**config.mk**
```make
export PLATFORM = ihp-sg13g2
export DESIGN_NAME = disk_bus_seq_flat
export DESIGN_NICKNAME = d
export VERILOG_FILES = /design/src/rtl/disk_bus_seq_if.sv /design/src/rtl/disk_bus_seq.sv /design/src/flat_wrapper.sv
export SDC_FILE = /design/constraint.sdc
export NUM_CORES = 1
export LEC_CHECK = 0
export BUFFER_PORTS_ARGS = -buffer_cell sg13g2_buf_2
export CAP_MARGIN = 20
export CORE_ASPECT_RATIO = 1.25
export CORE_MARGIN = 17
export CORE_UTILIZATION = 61
export CTS_CLUSTER_DIAMETER = 100
export CTS_CLUSTER_SIZE = 4
export DETAILED_ROUTE_END_ITERATION = 10
export GPL_TIMING_DRIVEN = 0
export PLACE_DENSITY = 0.79
export SYNTH_ARGS = -nofsm -noshare
export SYNTH_HDL_FRONTEND = slang
export SYNTH_SLANG_ARGS = --single-unit
```
**constraint.sdc**
```tcl
create_clock -name clk -period 1.7 [get_ports clk]
set_clock_uncertainty 0.1 [all_clocks]
set_input_delay 0.255 -clock clk [delete_from_list [all_inputs] [get_ports clk]]
set_output_delay 0.255 -clock clk [all_outputs]
set_load 0.03 [all_outputs]
```
**src/rtl/disk_bus_seq_if.sv**
```systemverilog
// rtl/disk_bus_seq_if.sv - peripheral bus bundle driven by disk_bus_seq
// Purpose: groups the memory-mapped strobe/address/data signals and the
//          peripheral busy line shared between the sequencer and the bus.
// Signals:
//   mem_write   one-cycle write strobe (master -> slave)
//   mem_read    one-cycle read strobe (master -> slave)
//   addr        bus address (master -> slave)
//   wdata       write data (master -> slave)
//   rdata       read data, valid the cycle after mem_read (slave -> master)
//   periph_busy peripheral busy indication (slave -> master)
interface disk_bus_seq_if #(
   parameter int ADDR_W = 12,
   parameter int DATA_W = 32
);
   logic              mem_write;
   logic              mem_read;
   logic [ADDR_W-1:0] addr;
   logic [DATA_W-1:0] wdata;
   logic [DATA_W-1:0] rdata;
   logic              periph_busy;

   modport master (
      output mem_write, mem_read, addr, wdata,
      input  rdata, periph_busy
   );

   modport slave (
      input  mem_write, mem_read, addr, wdata,
      output rdata, periph_busy
   );
endinterface

```
**src/rtl/disk_bus_seq.sv**
```systemverilog
// rtl/disk_bus_seq.sv - scripted memory-mapped bus driver launched by triggers
// Purpose: each debounced trigger runs its own segment of a script RAM made of
//          WR / RD (with expected-value check) / WAIT (busy poll) / END ops.
//          A sticky error flag records the first read mismatch or poll timeout.
// Ports:
//   clk, rst_n        clock, asynchronous active-low reset
//   trig              level trigger requests, lowest index wins
//   prog_we/addr/data script RAM write port, entry = {op, addr, data}
//   bus               master side of the peripheral bus (strobes, addr, data, busy)
//   running           high while a script is executing
//   done              one-cycle pulse when a script ends
//   last_rdata        last captured read data
//   err, err_idx      sticky error flag and script index of the failing entry
module disk_bus_seq #(
   parameter int ADDR_W   = 12,
   parameter int DATA_W   = 32,
   parameter int NUM_TRIG = 2,
   parameter int SEG_LOG2 = 3,
   parameter int HOLDOFF  = 100000000,
   parameter int TIMEOUT  = 65535
) (
   input  logic                                 clk,
   input  logic                                 rst_n,
   input  logic [NUM_TRIG-1:0]                  trig,
   input  logic                                 prog_we,
   input  logic [$clog2(NUM_TRIG)+SEG_LOG2-1:0] prog_addr,
   input  logic [2+ADDR_W+DATA_W-1:0]           prog_data,
   disk_bus_seq_if.master                       bus,
   output logic                                 running,
   output logic                                 done,
   output logic [DATA_W-1:0]                    last_rdata,
   output logic                                 err,
   output logic [$clog2(NUM_TRIG)+SEG_LOG2-1:0] err_idx
);
   localparam int IW    = $clog2(NUM_TRIG) + SEG_LOG2;
   localparam int PW    = 2 + ADDR_W + DATA_W;
   localparam int DEPTH = NUM_TRIG << SEG_LOG2;
   localparam int HW    = $clog2(HOLDOFF + 1);
   localparam int TW    = $clog2(TIMEOUT + 1);

   localparam logic [1:0] OP_WR   = 2'b00;
   localparam logic [1:0] OP_RD   = 2'b01;
   localparam logic [1:0] OP_WAIT = 2'b10;

   typedef enum logic [2:0] {S_IDLE, S_FETCH, S_EXEC, S_RDCHK, S_WAIT, S_DONE} state_t;

   state_t            state, state_nx;
   logic [PW-1:0]     ram [DEPTH];
   logic [PW-1:0]     entry;
   logic [IW-1:0]     pc, pc_nx;
   logic [HW-1:0]     ho_cnt;
   logic [TW-1:0]     wcnt, wcnt_nx;
   logic [ADDR_W-1:0] addr_q;
   logic [DATA_W-1:0] wdata_q;
   logic [1:0]        e_op;
   logic [ADDR_W-1:0] e_addr;
   logic [DATA_W-1:0] e_data;
   logic              acc, set_err, advance, seg_last, exec_wr, exec_rd;
   logic [IW-1:0]     acc_pc;

   assign e_op     = entry[PW-1 -: 2];
   assign e_addr   = entry[DATA_W +: ADDR_W];
   assign e_data   = entry[DATA_W-1:0];
   assign seg_last = &pc[SEG_LOG2-1:0];
   assign exec_wr  = (state == S_EXEC) && (e_op == OP_WR);
   assign exec_rd  = (state == S_EXEC) && (e_op == OP_RD);

   // Strobes and the current op's address come straight from state so an
   // asynchronous reset removes them in the same cycle.
   assign bus.mem_write = exec_wr;
   assign bus.mem_read  = exec_rd;
   assign bus.addr      = (exec_wr || exec_rd) ? e_addr : addr_q;
   assign bus.wdata     = exec_wr ? e_data : wdata_q;
   assign running       = (state != S_IDLE) && (state != S_DONE);
   assign done          = (state == S_DONE);

   // Scan from the top so the lowest asserted trigger is the one kept.
   always_comb begin
      acc    = 1'b0;
      acc_pc = '0;
      for (int i = NUM_TRIG - 1; i >= 0; i--) begin
         if (trig[i]) begin
            acc    = 1'b1;
            acc_pc = IW'(i) << SEG_LOG2;
         end
      end
      acc = acc && (state == S_IDLE) && (ho_cnt == HW'(HOLDOFF));
   end

   always_comb begin
      state_nx = state;
      pc_nx    = pc;
      wcnt_nx  = wcnt;
      set_err  = 1'b0;
      advance  = 1'b0;
      case (state)
         S_IDLE:  if (acc) begin
                     state_nx = S_FETCH;
                     pc_nx    = acc_pc;
                  end
         S_FETCH: state_nx = S_EXEC;
         S_EXEC:  case (e_op)
                     OP_WR:   advance  = 1'b1;
                     OP_RD:   state_nx = S_RDCHK;
                     OP_WAIT: begin
                        // The EXEC cycle is the first poll, so wcnt counts busy polls seen.
                        if (!bus.periph_busy) advance = 1'b1;
                        else if (TIMEOUT <= 1) set_err = 1'b1;
                        else begin
                           wcnt_nx  = TW'(1);
                           state_nx = S_WAIT;
                        end
                     end
                     default: state_nx = S_DONE;
                  endcase
         S_RDCHK: if (bus.rdata != e_data) set_err = 1'b1;
                  else advance = 1'b1;
         S_WAIT:  if (!bus.periph_busy) advance = 1'b1;
                  else if (wcnt == TW'(TIMEOUT - 1)) set_err = 1'b1;
                  else wcnt_nx = wcnt + TW'(1);
         S_DONE:  state_nx = S_IDLE;
         default: state_nx = S_IDLE;
      endcase
      if (set_err) state_nx = S_DONE;
      // A segment never wraps: completing its last entry ends the script.
      if (advance) begin
         if (seg_last) state_nx = S_DONE;
         else begin
            state_nx = S_FETCH;
            pc_nx    = pc + IW'(1);
         end
      end
   end

   always_ff @(posedge clk or negedge rst_n) begin
      if (!rst_n) begin
         state      <= S_IDLE;
         pc         <= '0;
         wcnt       <= '0;
         ho_cnt     <= '0;
         entry      <= '0;
         addr_q     <= '0;
         wdata_q    <= '0;
         last_rdata <= '0;
         err        <= 1'b0;
         err_idx    <= '0;
      end else begin
         state <= state_nx;
         pc    <= pc_nx;
         wcnt  <= wcnt_nx;
         if (acc) ho_cnt <= '0;
         else if (ho_cnt != HW'(HOLDOFF)) ho_cnt <= ho_cnt + HW'(1);
         if (acc) begin
            err     <= 1'b0;
            err_idx <= '0;
         end else if (set_err) begin
            err     <= 1'b1;
            err_idx <= pc;
         end
         if (state == S_FETCH) entry <= ram[pc];
         if (exec_wr || exec_rd) addr_q <= e_addr;
         if (exec_wr) wdata_q <= e_data;
         if (state == S_RDCHK) last_rdata <= bus.rdata;
      end
   end

   // Script RAM is not reset; writes are only taken while no script runs.
   always_ff @(posedge clk) begin
      if (prog_we && !running && (32'(prog_addr) < DEPTH)) ram[prog_addr] <= prog_data;
   end
endmodule
```
**src/flat_wrapper.sv**
```systemverilog
// flat-port wrapper written by rule: the top's interface ports become plain ports
module disk_bus_seq_flat 
#(
   parameter int ADDR_W   = 12,
   parameter int DATA_W   = 32,
   parameter int NUM_TRIG = 2,
   parameter int SEG_LOG2 = 3,
   parameter int HOLDOFF  = 100000000,
   parameter int TIMEOUT  = 65535
)
  (clk, rst_n, trig, prog_we, prog_addr, prog_data, running, done, last_rdata, err, err_idx, bus_mem_write, bus_mem_read, bus_addr, bus_wdata, bus_rdata, bus_periph_busy);
  disk_bus_seq_if #(.ADDR_W(ADDR_W), .DATA_W(DATA_W)) bus_i ();
  input  logic clk;
  input  logic rst_n;
  input  logic [NUM_TRIG-1:0] trig;
  input  logic prog_we;
  input  logic [$clog2(NUM_TRIG)+SEG_LOG2-1:0] prog_addr;
  input  logic [2+ADDR_W+DATA_W-1:0] prog_data;
  output logic running;
  output logic done;
  output logic [DATA_W-1:0] last_rdata;
  output logic err;
  output logic [$clog2(NUM_TRIG)+SEG_LOG2-1:0] err_idx;
  output wire logic [$bits(bus_i.mem_write)-1:0] bus_mem_write;
  output wire logic [$bits(bus_i.mem_read)-1:0] bus_mem_read;
  output wire logic [$bits(bus_i.addr)-1:0] bus_addr;
  output wire logic [$bits(bus_i.wdata)-1:0] bus_wdata;
  input wire logic [$bits(bus_i.rdata)-1:0] bus_rdata;
  input wire logic [$bits(bus_i.periph_busy)-1:0] bus_periph_busy;
  assign bus_mem_write = bus_i.mem_write;
  assign bus_mem_read = bus_i.mem_read;
  assign bus_addr = bus_i.addr;
  assign bus_wdata = bus_i.wdata;
  assign bus_i.rdata = bus_rdata;
  assign bus_i.periph_busy = bus_periph_busy;
  disk_bus_seq #(.ADDR_W(ADDR_W), .DATA_W(DATA_W), .NUM_TRIG(NUM_TRIG), .SEG_LOG2(SEG_LOG2), .HOLDOFF(HOLDOFF), .TIMEOUT(TIMEOUT)) u_core (.clk(clk), .rst_n(rst_n), .trig(trig), .prog_we(prog_we), .prog_addr(prog_addr), .prog_data(prog_data), .bus(bus_i), .running(running), .done(done), .last_rdata(last_rdata), .err(err), .err_idx(err_idx));
endmodule
```
## Yosys cells after proc, flatten, opt, wreduce, memory -nomap -nowiden

Memory sizes are Yosys's and may differ from the RTL's. A register that Yosys moved wholly into a read port is not among the register bits.
Cells that the tools add are included.

- Latch bits: 0
- Input bits: 88
- Output and inout port bits: 85
- Memory bits (writable): 736
- Memories kept: 1
- Flip-flop bits (word level): 131
- Bits in read-only memories: 0

Memory list:

| memory | depth | bits a word | rd ports | clocked after memory_dff | wr ports | line | RTL |
|---|---|---|---|---|---|---|---|
| u_core.ram | 16 | 46 | 1 | 1 | 1 | disk_bus_seq.sv:48 | `logic [PW-1:0] ram [DEPTH];` |

- $add $sub $neg: 3
- Equality and inequality tests: 20
- Shifts and indexed selects: 0
- Reductions and logical operators: 19
- Mux-type cells: 38
- Multipliers: 0
- Order comparisons: 0
- Divide/modulo/power cells: 0
- Bitwise logic cells: 0

Operators with widths:

| kind | number |
|---|---|
| $mux W16 | 4 |
| $mux W27 | 2 |
| $mux W32 | 1 |
| $mux W4 | 8 |
| $ne A32 B32 Y1 | 1 |
| $pmux W16 S2 | 1 |
| $add A27 B1 Y27 const B | 1 |
| $eq A27 B27 Y1 const B | 1 |
| $ne A27 B27 Y1 const B | 1 |
| $add A16 B1 Y16 const B | 1 |
| $eq A16 B16 Y1 const B | 1 |
| $mux W3 | 5 |
| $mux W12 | 1 |
| $pmux W3 S4 | 1 |
| $mux W1 | 11 |
| $pmux W3 S3 | 1 |
| $ne A2 B2 Y1 const B | 4 |
| $eq A3 B2 Y1 const B | 2 |
| $eq A3 B3 Y1 const B | 2 |
| $logic_and A1 B1 Y1 | 6 |
| $reduce_bool A2 Y1 | 3 |
| $ne A5 B3 Y1 const B | 1 |
| $reduce_and A5 Y1 | 1 |
| $add A4 B1 Y4 const B | 1 |
| other kinds (17) | 19 |

## Logic depth before layout (Yosys ltp)

Gate-level depths: netlist (run 1).

- Depth in word-level cells: 8
- Gate-level depth with buffers: 10
- Gate-level depth less buffers: 6

## Worst setup path after synthesis (run 1)

No wires, ideal clock.

- Path type: reg2out
- Start point: reg u_core.state[0]
- End point: out bus_wdata[22]
- Cell stages (with the launch flop): 9
- Data required time: 1.345 ns
- Setup slack: 0.210 ns
- Arrival: 1.135 ns
- Buffers on the path: 4
- Cells stage by stage: dfrbpq_1 -> buf_8 -> nor2_1 -> nand3b_1 -> buf_2 -> nor2_1 -> buf_2 -> buf_4 -> mux2_1

- Longest elaborated chain between the ends: 3

Ends and longest elaborated chain:

| element | line | RTL |
|---|---|---|
| start, declared | disk_bus_seq.sv:47 | `state_t state, state_nx;` |
| start signal, assigned | disk_bus_seq.sv:148 | `state <= state_nx;` |
| $eq A3 B2 Y1 | disk_bus_seq.sv:65 | `assign exec_wr = (state == S_EXEC) && (e_op == OP_WR);` |
| $logic_and A1 B1 Y1 | disk_bus_seq.sv:65 |  |
| via bus_mem_write | flat_wrapper.sv:24 | `output wire logic [$bits(bus_i.mem_write)-1:0] bus_mem_write;` |
| $mux W32 | -- |  |
| end, declared | flat_wrapper.sv:27 | `output wire logic [$bits(bus_i.wdata)-1:0] bus_wdata;` |

The timed path passes the listed nets, and every way through them passes these cells.

## Worst setup path after layout (run 1)

- Start point: reg u_core.state[0]
- End point: mem u_core.ram[4][23] in the netlist's numbering

- Longest elaborated chain between the ends: 6
- Elaborated cells between the ends (all ways): 7

Ends and longest elaborated chain:

| element | line | RTL |
|---|---|---|
| $ne A3 B3 Y1 / $reduce_bool A3 Y1 (equally long branches) | disk_bus_seq.sv:74 | `assign running = (state != S_IDLE) && (state != S_DONE);` |
| $logic_and A1 B1 Y1 (*) | disk_bus_seq.sv:74 |  |
| $logic_not A1 Y1 (*) | disk_bus_seq.sv:169 | `if (prog_we && !running && (32'(prog_addr) < DEPTH)) ram[prog_addr] <= prog_data;` |
| $logic_and A1 B1 Y1 (*) | disk_bus_seq.sv:169 |  |
| $mux W1 (*) | disk_bus_seq.sv:169 |  |
| $mux W1 (implied by the code) (*) | disk_bus_seq.sv:169 |  |
| end, declared | disk_bus_seq.sv:48 |  |

Every way passes the cells marked *; elsewhere a longest branch is shown, timed or not.

==> metrics.yaml, run 1 <==
power:
  seqPwrFrac_pct: 42.0
  switching_power_mw: 24.4
  vdd_drop_max_v: 0.0186
  power.leakage_nw: 2400
  power_density_nw_per_um2: 1010
  power_frac_clock_pct: 36.4
  p_int_mw: 82.9
  p_comb_share_pct: 21.6
  swShare_pct: 22.7
run:
  drv_cap: 0
final_layout:
  area_growth_pct: 38.9
  layout.cells.non_filler: 4179
  fillCellCount: 2872
  multi_input_area_um2: 27500
  layout_common_cells: "dfrbpq_1 (906), mux2_1 (836), tiehi (736)"
  register_area_um2: 44700
  layout_commonest_cell: "dfrbpq_1"
  finalNetCount: 4239
  layout-drive-gt1-share_pct: 19.9
route:
  ant_nets: 0
  vias: 30071
  wirelength_um: 214000
  drc: 0
  drtPass1Iterations: 5
  wl_metal3_um: 82400
  vias_per_cell: 7.20
  wire_per_inst_um: 51.2
  wl_metal2_um: 112000
  drt_iter0_drc: 2597
  dr_wl_metal4_um: 19100
cts:
  htreeDepth: 6
  clkTransAtPathRegs_ns: 0.02
  cts_sinks: 913
  root_buffer: "buf_16"
  cts.path.max_buffers: 4
  cts_buffers: 310
  tritoncts: "built"
  clk_latency_ns: 0.42
worst_setup_path:
  cp.arrival_ns: 2.42
  cp.required_ns: 1.88
  cpMostUsedCell: "buf_8"
  crit_type: "flip-flop to flip-flop"
  worstSetupStartpointType: "flip-flop"
  worstPathCellList: "buf_8 -> buf_1 -> buf_8 -> nor2b_2 -> nor3_2 -> buf_8 -> buf_8 -> nand4_1 -> buf_2 -> buf_1 -> or3_1 -> buf_8 -> buf_8 -> buf_8 -> buf_8 -> mux2_1"
  critPathMaxStageDelay_ns: 0.20
  cp_slowest_cell: "dfrbpq_2"
  crit_fanout: 8
  end_kind: "flip-flop"
sta:
  fin_crit_sh_pct: 132
  slew_violations: 0
  fmax_mhz: 446
  drv_fanout: 1
  worst_pin_slew_ns: 0.562
  setup_viol: 872
  period_needed_ns: 2.24
  setup_ws_ns: -0.541
  timing.setup.tns_ns: -255.12
  hold_violations: 0
  rsz0062_at_grt: "yes"
  slew_headroom_pct: 77.6
floorplanning:
  n_tap_cell: 0
  io_pins: 173
  initial_core_util_pct: 62.0
  core_um2: 123000
  core.rowCount: 103
  die_w_um: 350
  dieArea_um2: 150000
  die_h_um: 429
yosys:
  ys_seq_elements: 913
  syn_inst: 2590
  yosysWarnings: 1
  synth.avg_cell_area_um2: 29.4
  synthDistinctLibCells: 35
  yosys.area.top_type_share_pct: 58.8
  yosysTopAreaCell: "dfrbpq_1"
  synth_area_um2: 76100
  synth_area_leaders: "dfrbpq_1 (59%), mux2_1 (21%), mux4_1 (12%)"
  synth-seq-area-share_pct: 58.8
global_routing:
  grt.metal3_usage_pct: 23.7
  use_metal2_pct: 42.3
  busiest_layer: "Metal2"
  grt_util_all_layers_pct: 16.6
  antenna_found_initial: 1
  grt_overflow: 0
  grt_max_degree: 17
  grt_pass1_wl_um: 275000
  grt_use_metal4_pct: 2.33
  grt_pass1_vias: 29509
place:
  io_buffer_count: 122
  place_congestion: 0.524
  dp_worst_setup_slack_ns: -0.788
  post-place-cells: 3674
  place_hpwl_um: 123000
worst_hold_path:
  hold_path_class: "input port to flip-flop"
status:
  failed_checks: "fanout limit, setup timing"
  run_status: "complete, but fails checks"
## timing repair
item                                    in CTS  in global routing
hold buffers                                73                  0
endpoints found under the setup margin     868                867
endpoints found under the hold margin      218                  0
resized for setup                          454                153
pin swaps                                   13                 27
setup buffers                               61                 47
## power by group through the flow
stage	clock (mW)	combinational (mW)	sequential, mW
global placement	0	18.8	43.7
floorplan	0	14.3	43.3
detailed placement	0	19.7	44.3
global route	39.8	24.0	45.4
finish	39.0	23.2	45.0
CTS	38.3	21.3	44.3
## final cells by class
class                      count  area share, %
clock inverter                 2         0.0120
inverter                      16         0.0824
tie                          736           5.05
buffer                       280           4.11
timing repair buffer         521           7.92
clock buffer                 337           14.5
antenna                        1        0.00515
sequential                   913           42.3
multi-input combinational   1373           26.0
## registers in the layout (all words and copies together), names as in the netlist
name and cells:
u_core.err_idx 4, u_core.state 3, u_core.entry 46, u_core.wcnt 16, u_core.ram 736, u_core.addr_q 12, u_core.ho_cnt 27, u_core.wdata_q 32
u_core.last_rdata 32, u_core.pc 4, u_core.err 1
## kinds of logic (layout without fill, tap and decap cells)
kind of cell	count (synthesis)	after routing	synth area share, %
muxes	1090	1090	32.0
DFF	913	913	58.8
buffers and inverters	303	1156	5.25
and+or+nand+nor	185	185	2.28
xor gates and xnor gates	66	66	1.26
AOI/OAI and AO/OA	32	32	0.412
other	1	737	0.00954
## critical path, delay by kind of cell, from the launching register on
| kind | cells | cell delay (ns) |
|---|---|---|
| buffers and inverters | 11 | 1.08 |
| flip-flops | 1 | 0.20 |
| multiplexers | 1 | 0.17 |
| AND/OR/NAND/NOR | 4 | 0.54 |
## metal layers
metal   vias up  share of wire [%]
Metal5        -               0.25
Metal4       26                8.9
Metal3     1793                 39
Metal2    15257                 52
Metal1    12995                  -
## per-stage QoR
stage	total power [mW]	hold WS, ns	instance area [µm²]	util, %
finish	107	0.0756	106000	86.1
floorplan	57.7	0.160	81400	-
global placement	62.5	0.175	82500	67.2
global route	109	0.00771	106000	86.1
CTS	104	0.000937	104000	85.0
detailed placement	64.0	0.186	84200	68.6
## worst paths after layout
check	startpoint	end	slack [ns]	cells after the start
setup / recovery	u_core.state[0]	u_core.ram[4][23]	-0.54	16
hold / removal	prog_data[0]	u_core.ram[2][0]	0.08	2
setup reg to reg	u_core.state[0]	u_core.ram[4][23]	-0.54	16
hold reg to reg	u_core.ho_cnt[23]	u_core.ho_cnt[23]	0.19	2
max in group asynchronous	rst_n	u_core.wdata_q[15]	-0.06	7
min in group asynchronous	rst_n	u_core.wcnt[8]	0.16	2
## cells in the mapped netlist
| master | instances |
|---|---|
| buf_8 | 60 |
| or3_1 | 5 |
| nand4_1 | 24 |
| nand3b_1 | 5 |
| nand2_1 | 23 |
| nand2b_1 | 8 |
| nor2_2 | 1 |
| o21ai_1 | 18 |
| xor2_1 | 46 |
| buf_16 | 16 |
| nand2_2 | 2 |
| xnor2_1 | 20 |
| nor2b_2 | 1 |
| tiehi | 1 |
| nor4_1 | 15 |
| nor3_2 | 5 |
| nor3_1 | 5 |
| or2_1 | 3 |
| buf_4 | 21 |
| buf_2 | 44 |
| and2_1 | 11 |
| nand3_1 | 21 |
| mux2_1 | 860 |
| inv_1 | 16 |
| a22oi_1 | 2 |
| nor2b_1 | 6 |
| and3_1 | 2 |
| a221oi_1 | 1 |
| nor2_1 | 46 |
| nor4_2 | 2 |
| a21o_1 | 4 |
| buf_1 | 146 |
| dfrbpq_1 | 913 |
| mux4_1 | 230 |
| a21oi_1 | 7 |
Note: power is estimated with default switching activity, not from simulation.
==> run 2: changes to the inputs <==
--- a/config.mk
+++ b/config.mk
@@ -7,7 +7,7 @@
 export LEC_CHECK = 0
 export BUFFER_PORTS_ARGS = -buffer_cell sg13g2_buf_2
 export CAP_MARGIN = 20
-export CORE_ASPECT_RATIO = 1.25
+export CORE_ASPECT_RATIO = 0.5
 export CORE_MARGIN = 17
 export CORE_UTILIZATION = 61
 export CTS_CLUSTER_DIAMETER = 100
==> run 2 against run 1 <==
  * The run still ends with fanout limit, setup timing unresolved
  * Core utilization rose by 1.0 points
  * Global-route usage fell by 0.54 points
  * Worst hold slack improved by 0.12 ns
  * Register-to-register slack improved by 0.15 ns
  * Fmax rose by 4.4%
  * Critical path type is now flip-flop to output pin
  * Critical endpoint is now bus_wdata[21]
  * Largest power group unchanged
==> metrics.yaml, run 2 (same netlist as run 1, synthesis figures left out) <==
worst_setup_path:
  path_depth: 10  # -6
  end_kind: "output pin"
  cp_slowest_cell: "mux2_2"
  crit_type: "flip-flop to output pin"
  worstPathCellList: "buf_8 -> nor2_2 -> nand3b_1 -> buf_2 -> nor2_2 -> buf_8 -> buf_16 -> buf_16 -> mux2_2 -> buf_8"
  cp.arrival_ns: 1.79  # -0.63 ns
  cpMostUsedCell: "buf_8"
  path_buf_inv: 6  # -5
  crit_fanout: 8  # unchanged
  critPathMaxStageDelay_ns: 0.24  # +0.04 ns
  cp.required_ns: 1.34  # -0.54 ns
  worstSetupStartpointType: "flip-flop"
  r2r_cells: 9  # -7
  crit_family: "buffers and inverters"
final_layout:
  largest_register_ff_count: 736  # unchanged
  area_growth_pct: 40.4
  finalNetCount: 4252  # +0.31%
  largest_register: "u_core.ram"
  fin_area_um2: 107000  # +1.1%
  multi_input_area_um2: 27500  # about the same
  largestRegisters: "u_core.ram x736, u_core.entry x46"
  layout-drive-gt1-share_pct: 20.1  # +0.18 points
  antennaDiodeCount: 0  # -1
  fillCellCount: 2476  # -14%
  layout_commonest_cell: "dfrbpq_1"
  layout_common_cells: "dfrbpq_1 (906), mux2_1 (842), tiehi (736)"
  register_area_um2: 44700  # unchanged
floorplanning:
  io_pins: 173  # unchanged
  initial_core_util_pct: 62.0  # +0.065 points
  dieArea_um2: 151000  # +0.87%
  core_um2: 123000  # -0.11%
  n_tap_cell: 0  # unchanged
  die_h_um: 284  # -34%
  die_w_um: 534  # +52%
  core.rowCount: 65  # -37%
sta:
  rsz0062_at_grt: "yes"
  fmax_mhz: 466  # +4.4%
  slew_headroom_pct: 84.4  # +6.8 points
  setup_viol: 811  # -7.0%
  worst_pin_slew_ns: 0.392  # -0.170 ns
  drv_fanout: 1  # unchanged
  period_needed_ns: 2.15  # -0.0936 ns
  setup_ws_ns: -0.448  # +0.0936 ns
  fin_crit_sh_pct: 126  # -5.5 points
  hold_violations: 0  # unchanged
  slew_violations: 0  # unchanged
cts:
  cts_sinks: 913  # unchanged
  htreeDepth: 6  # unchanged
  clkTransAtPathRegs_ns: 0.02  # about the same
  clk_latency_ns: 0.43  # about the same
  root_buffer: "buf_16"
  cts_buffers: 310  # unchanged
  tritoncts: "built"
  cts.path.max_buffers: 4  # unchanged
run:
  drv_cap: 0  # unchanged
place:
  post_dp_cell_area_um2: 84200  # about the same
  dp_worst_setup_slack_ns: -1.17  # -0.385 ns
  io_buffer_count: 122  # unchanged
  place_congestion: 0.454  # -13%
  place_hpwl_um: 114000  # -7.3%
route:
  drc: 0  # unchanged
  ant_nets: 0  # unchanged
  vias: 30804  # +2.4%
  wirelength_um: 222000  # +3.6%
  drt_iter0_drc: 3336  # +28%
  drtPass1Iterations: 5  # unchanged
  vias_per_cell: 7.35  # +2.1%
  wire_per_inst_um: 52.9  # +3.3%
worst_hold_path:
  hold_path_class: "input port to flip-flop"
  holdPathStages: 5  # +3
status:
  failed_checks: "fanout limit, setup timing"
  run_status: "complete, but fails checks"
global_routing:
  antenna_found_initial: 0  # -1
  grt_overflow: 0  # unchanged
  grt_util_all_layers_pct: 16.1  # -0.54 points
  grt_max_degree: 17  # unchanged
  grt_pass1_vias: 29489  # -0.068%
  grt_pass1_wl_um: 274000  # -0.43%
power:
  vdd_drop_max_v: 0.0317  # +70%
  power.leakage_nw: 2410  # +0.66%
  power_density_nw_per_um2: 1020  # about the same
-- run 2: metal layers --
layer / vias to the layer above / track usage (%) / wire, µm
Metal5: - / 0 / 431
Metal4: 58 / 1.53 / 22900
Metal3: 2130 / 23.9 / 86800
Metal2: 15630 / 40.8 / 111000
Metal1: 12986 / - / -
-- run 2: final timing paths --
path | from | end | slack (ns)
min in group asynchronous | rst_n | u_core.entry[25] | 0.47
worst min register to register | u_core.ho_cnt[7] | u_core.ho_cnt[7] | 0.20
max in group asynchronous | rst_n | u_core.entry[18] | 0.04
worst max register to register | u_core.entry[2] | u_core.err_idx[0] | -0.39
worst min-delay path | bus_periph_busy | u_core.wcnt[0] | 0.19
worst max-delay path | u_core.state[0] | bus_wdata[21] | -0.45
-- run 2: per-stage QoR --
step / utilization, % / power, mW / cells / TNS, ns / hold slack [ns]
2_1_floorplan: - / 57.7 / 3325 / 0 / 0.160
3_3_place_gp: 67.3 / 62.6 / 3447 / -350.94 / 0.173
3_5_place_dp: 68.7 / 63.8 / 3676 / -689.83 / 0.175
4_1_cts: 85.1 / 104 / 4137 / -112.54 / 0.000718
5_1_grt: 87.1 / 110 / 4191 / -184.65 / 0.114
6_report: 87.1 / 109 / 4191 / -149.55 / 0.192
-- run 2: repair_timing --
item,CTS,global route
setup endpoints to repair,888,857
resized for setup,393,266
pin swaps,10,32
hold buffers,79,1
cloned,0,0
hold endpoints to repair,284,1
setup buffers,45,66
-- run 2: layout make-up --
cell class              instances  area share, %
flip-flops and latches        913           41.9
multi-input cells            1373           25.8
clock buffers                 337           14.3
repair buffers                532           8.35
tie cells                     736           5.00
plain buffers                 282           4.63
inverters                      16         0.0866
clock inverters                 2         0.0119
-- run 2: worst register-to-register path: stages, from the launching register on --
cell and delay [ns]:
dfrbpq_1 0.26, xor2_1 0.22, nor4_1 0.26, nand4_1 0.15, buf_2 0.13, o21ai_1 0.33, buf_2 0.21, buf_1 0.09
nand4_1 0.10, o21ai_1 0.08
-- run 2: power by group --
| part | internal (mW) | switching (mW) |
|---|---|---|
| combinational | 13.3 | 10.4 |
| sequential | 41.0 | 4.23 |
| clock | 28.7 | 10.9 |
| total | 83.0 | 25.5 |
==> run 3: changes to the inputs <==
--- a/config.mk
+++ b/config.mk
@@ -9,12 +9,12 @@
 export CAP_MARGIN = 20
 export CORE_ASPECT_RATIO = 0.5
 export CORE_MARGIN = 17
-export CORE_UTILIZATION = 61
+export CORE_UTILIZATION = 24
 export CTS_CLUSTER_DIAMETER = 100
 export CTS_CLUSTER_SIZE = 4
 export DETAILED_ROUTE_END_ITERATION = 10
 export GPL_TIMING_DRIVEN = 0
-export PLACE_DENSITY = 0.79
+export PLACE_DENSITY = 0.35
 export SYNTH_ARGS = -nofsm -noshare
 export SYNTH_HDL_FRONTEND = slang
 export SYNTH_SLANG_ARGS = --single-unit
==> run 3 against run 2 <==
  * The run ends with setup timing unresolved
  * Non-clock buffer count grew 102
  * Global-route usage is 9.0 points lower
  * Count of clock-buffer cells in the layout decreased by 8
  * Sequential share of layout area is 1.1 points lower
  * Sequential power down 3%
==> metrics.yaml, run 3 (same netlist as run 1, synthesis figures left out) <==
final_layout:
  area_growth_pct: 44.3
  layout.cells.non_filler: 4285  # +2.2%
  finalNetCount: 4346  # +2.2%
  fin_area_um2: 110000  # +2.8%
  largest_register: "u_core.ram"
  antennaDiodeCount: 0  # unchanged
  post-route-util_pct: 35.1  # -52 points
  layout-drive-gt1-share_pct: 21.2  # +1.1 points
  largest_register_ff_count: 736  # unchanged
  layout_commonest_cell: "dfrbpq_1"
  fillCellCount: 18772  # +660%
  layout_common_cells: "dfrbpq_1 (907), mux2_1 (855), tiehi (736)"
  largestRegisters: "u_core.ram x736, u_core.entry x46"
worst_setup_path:
  cp-endpoint: "u_core.err"
  critPathMaxStageDelay_ns: 0.59  # +0.35 ns
  startpoint: "u_core.entry[10]"
  regToRegStartpoint: "u_core.entry[10]"
  worstPathCellList: "xor2_1 -> nor4_1 -> nand4_1 -> o21ai_1 -> buf_2 -> and2_2 -> a21oi_1"
  crit_family: "compound AO/OA/AOI/OAI gates"
  cp_slowest_cell: "o21ai_1"
  regToRegSetupSlack_ns: -0.48  # -0.09 ns
  rr_endpoint: "u_core.err"
  end_kind: "flip-flop"
  path_depth: 7  # -3
  r2r_cells: 7  # -2
  cp.required_ns: 1.87  # +0.53 ns
  cp.arrival_ns: 2.35  # +0.56 ns
  worstSetupStartpointType: "flip-flop"
  crit_fanout: 5  # -3
  path_buf_inv: 1  # -5
  crit_type: "flip-flop to flip-flop"
sta:
  slew_violations: 0  # unchanged
  hold_violations: 0  # unchanged
  setup_viol: 564  # -30%
  setup_ws_ns: -0.477  # -0.0295 ns
  slew_headroom_pct: 73.1  # -11 points
  fin_crit_sh_pct: 128  # +1.7 points
  fmax_mhz: 459  # -1.4%
  worst_pin_slew_ns: 0.674  # +0.283 ns
  drv_fanout: 0  # -1
  hold_slack_ns: 0.103  # -0.0889 ns
  rsz0062_at_grt: "yes"
  period_needed_ns: 2.18  # +0.0295 ns
  timing.setup.tns_ns: -60.03  # +89.53 ns
floorplanning:
  initial_core_util_pct: 24.3  # -38 points
  dieArea_um2: 359000  # +140%
  die_h_um: 432  # +52%
  n_tap_cell: 0  # unchanged
  core.rowCount: 104  # +60%
  die_w_um: 830  # +56%
  io_pins: 173  # unchanged
  core_um2: 313000  # +160%
power:
  power.leakage_nw: 13900  # +470%
  total_power_mw: 105  # -3.4%
  vdd_drop_max_v: 0.0141  # -55%
  power_density_nw_per_um2: 955  # -6.0%
global_routing:
  antenna_found_initial: 4  # +4
  grt_util_all_layers_pct: 7.10  # -9.0 points
  grt_overflow: 0  # unchanged
  grt_pass1_vias: 27958  # -5.2%
  grt_max_degree: 9  # -8
  grt_pass1_wl_um: 275000  # +0.12%
cts:
  htreeDepth: 6  # unchanged
  cts_buffers: 302  # -2.6%
  cts.path.max_buffers: 4  # unchanged
  clk_latency_ns: 0.40  # -0.03 ns
  clkTransAtPathRegs_ns: 0.02  # about the same
  tritoncts: "built"
  root_buffer: "buf_16"
  cts_sinks: 913  # unchanged
place:
  place_congestion: 0.440  # -3.1%
  post_dp_cell_area_um2: 84200  # about the same
  place_hpwl_um: 150000  # +32%
  post-place-cells: 3673  # -0.082%
  io_buffer_count: 122  # unchanged
  dp_worst_setup_slack_ns: -1.66  # -0.482 ns
status:
  failed_checks: "setup timing"
  run_status: "complete, but fails checks"
route:
  drt_iter0_drc: 924  # -72%
  dr_wl_metal4_um: 895  # -96%
  wirelength_um: 203000  # -8.3%
  vias: 24761  # -20%
  wire_per_inst_um: 47.5  # -10%
  ant_nets: 0  # unchanged
  vias_per_cell: 5.78  # -21%
  highest_layer: "Metal4"
  drtPass1Iterations: 4  # -1
  wl_metal3_um: 99000  # +14%
  drc: 0  # unchanged
  wl_metal2_um: 103000  # -7.2%
worst_hold_path:
  worstHoldStart: "prog_data[8]"
  hold_path_class: "input port to flip-flop"
run:
  drv_cap: 0  # unchanged
[run 3: worst min path at each step]
stage | cells after the start | slack [ns] | endpoint
2_1_floorplan | 2 | 0.16 | u_core.ho_cnt[23]
3_3_place_gp | 2 | 0.18 | u_core.err_idx[3]
3_5_place_dp | 2 | 0.18 | u_core.err
4_1_cts | 2 | 0.002 | u_core.ram[0][8]
5_1_grt | 2 | 0.005 | u_core.ram[3][8]
6_report | 2 | 0.10 | u_core.ram[4][8]
[run 3: repair_timing]
item / in CTS / in global routing
hold buffers: 76 / 2
setup buffers: 64 / 173
endpoints found under the hold margin: 271 / 5
gates resized for setup: 398 / 488
setup endpoints to repair: 980 / 868
pin swaps: 15 / 20
[run 3: per-layer routing]
layer   global-route usage (%)  vias to the layer above
Metal5                       0                        -
Metal4                       0                        0
Metal3                    13.0                       63
Metal2                    15.6                    11505
Metal1                       -                    13193
[run 3: worst register-to-register path: cells and delay by family, from the launching register on]
| family | cells | stage delay [ns] |
|---|---|---|
| AO/OA/AOI/OAI | 2 | 0.66 |
| AND/OR/NAND/NOR | 3 | 0.56 |
| XOR/XNOR | 1 | 0.28 |
| buffers and inverters | 1 | 0.25 |
| flip-flops | 1 | 0.23 |
[run 3: final cells by class]
cell class,count,area (µm²),share of cell area (%)
buffer,274,4960,4.52
clock inverter,2,12.7,0.0116
clock buffer,329,14900,13.6
sequential,913,44700,40.7
inverter,16,92.5,0.0842
tie,736,5340,4.86
multi-input combinational,1373,27500,25.0
timing repair buffer,642,12300,11.2
[run 3: power by group]
part | internal, mW | switching, mW
registers | 41.0 | 3.00
logic | 13.7 | 9.13
clock network | 28.0 | 10.0
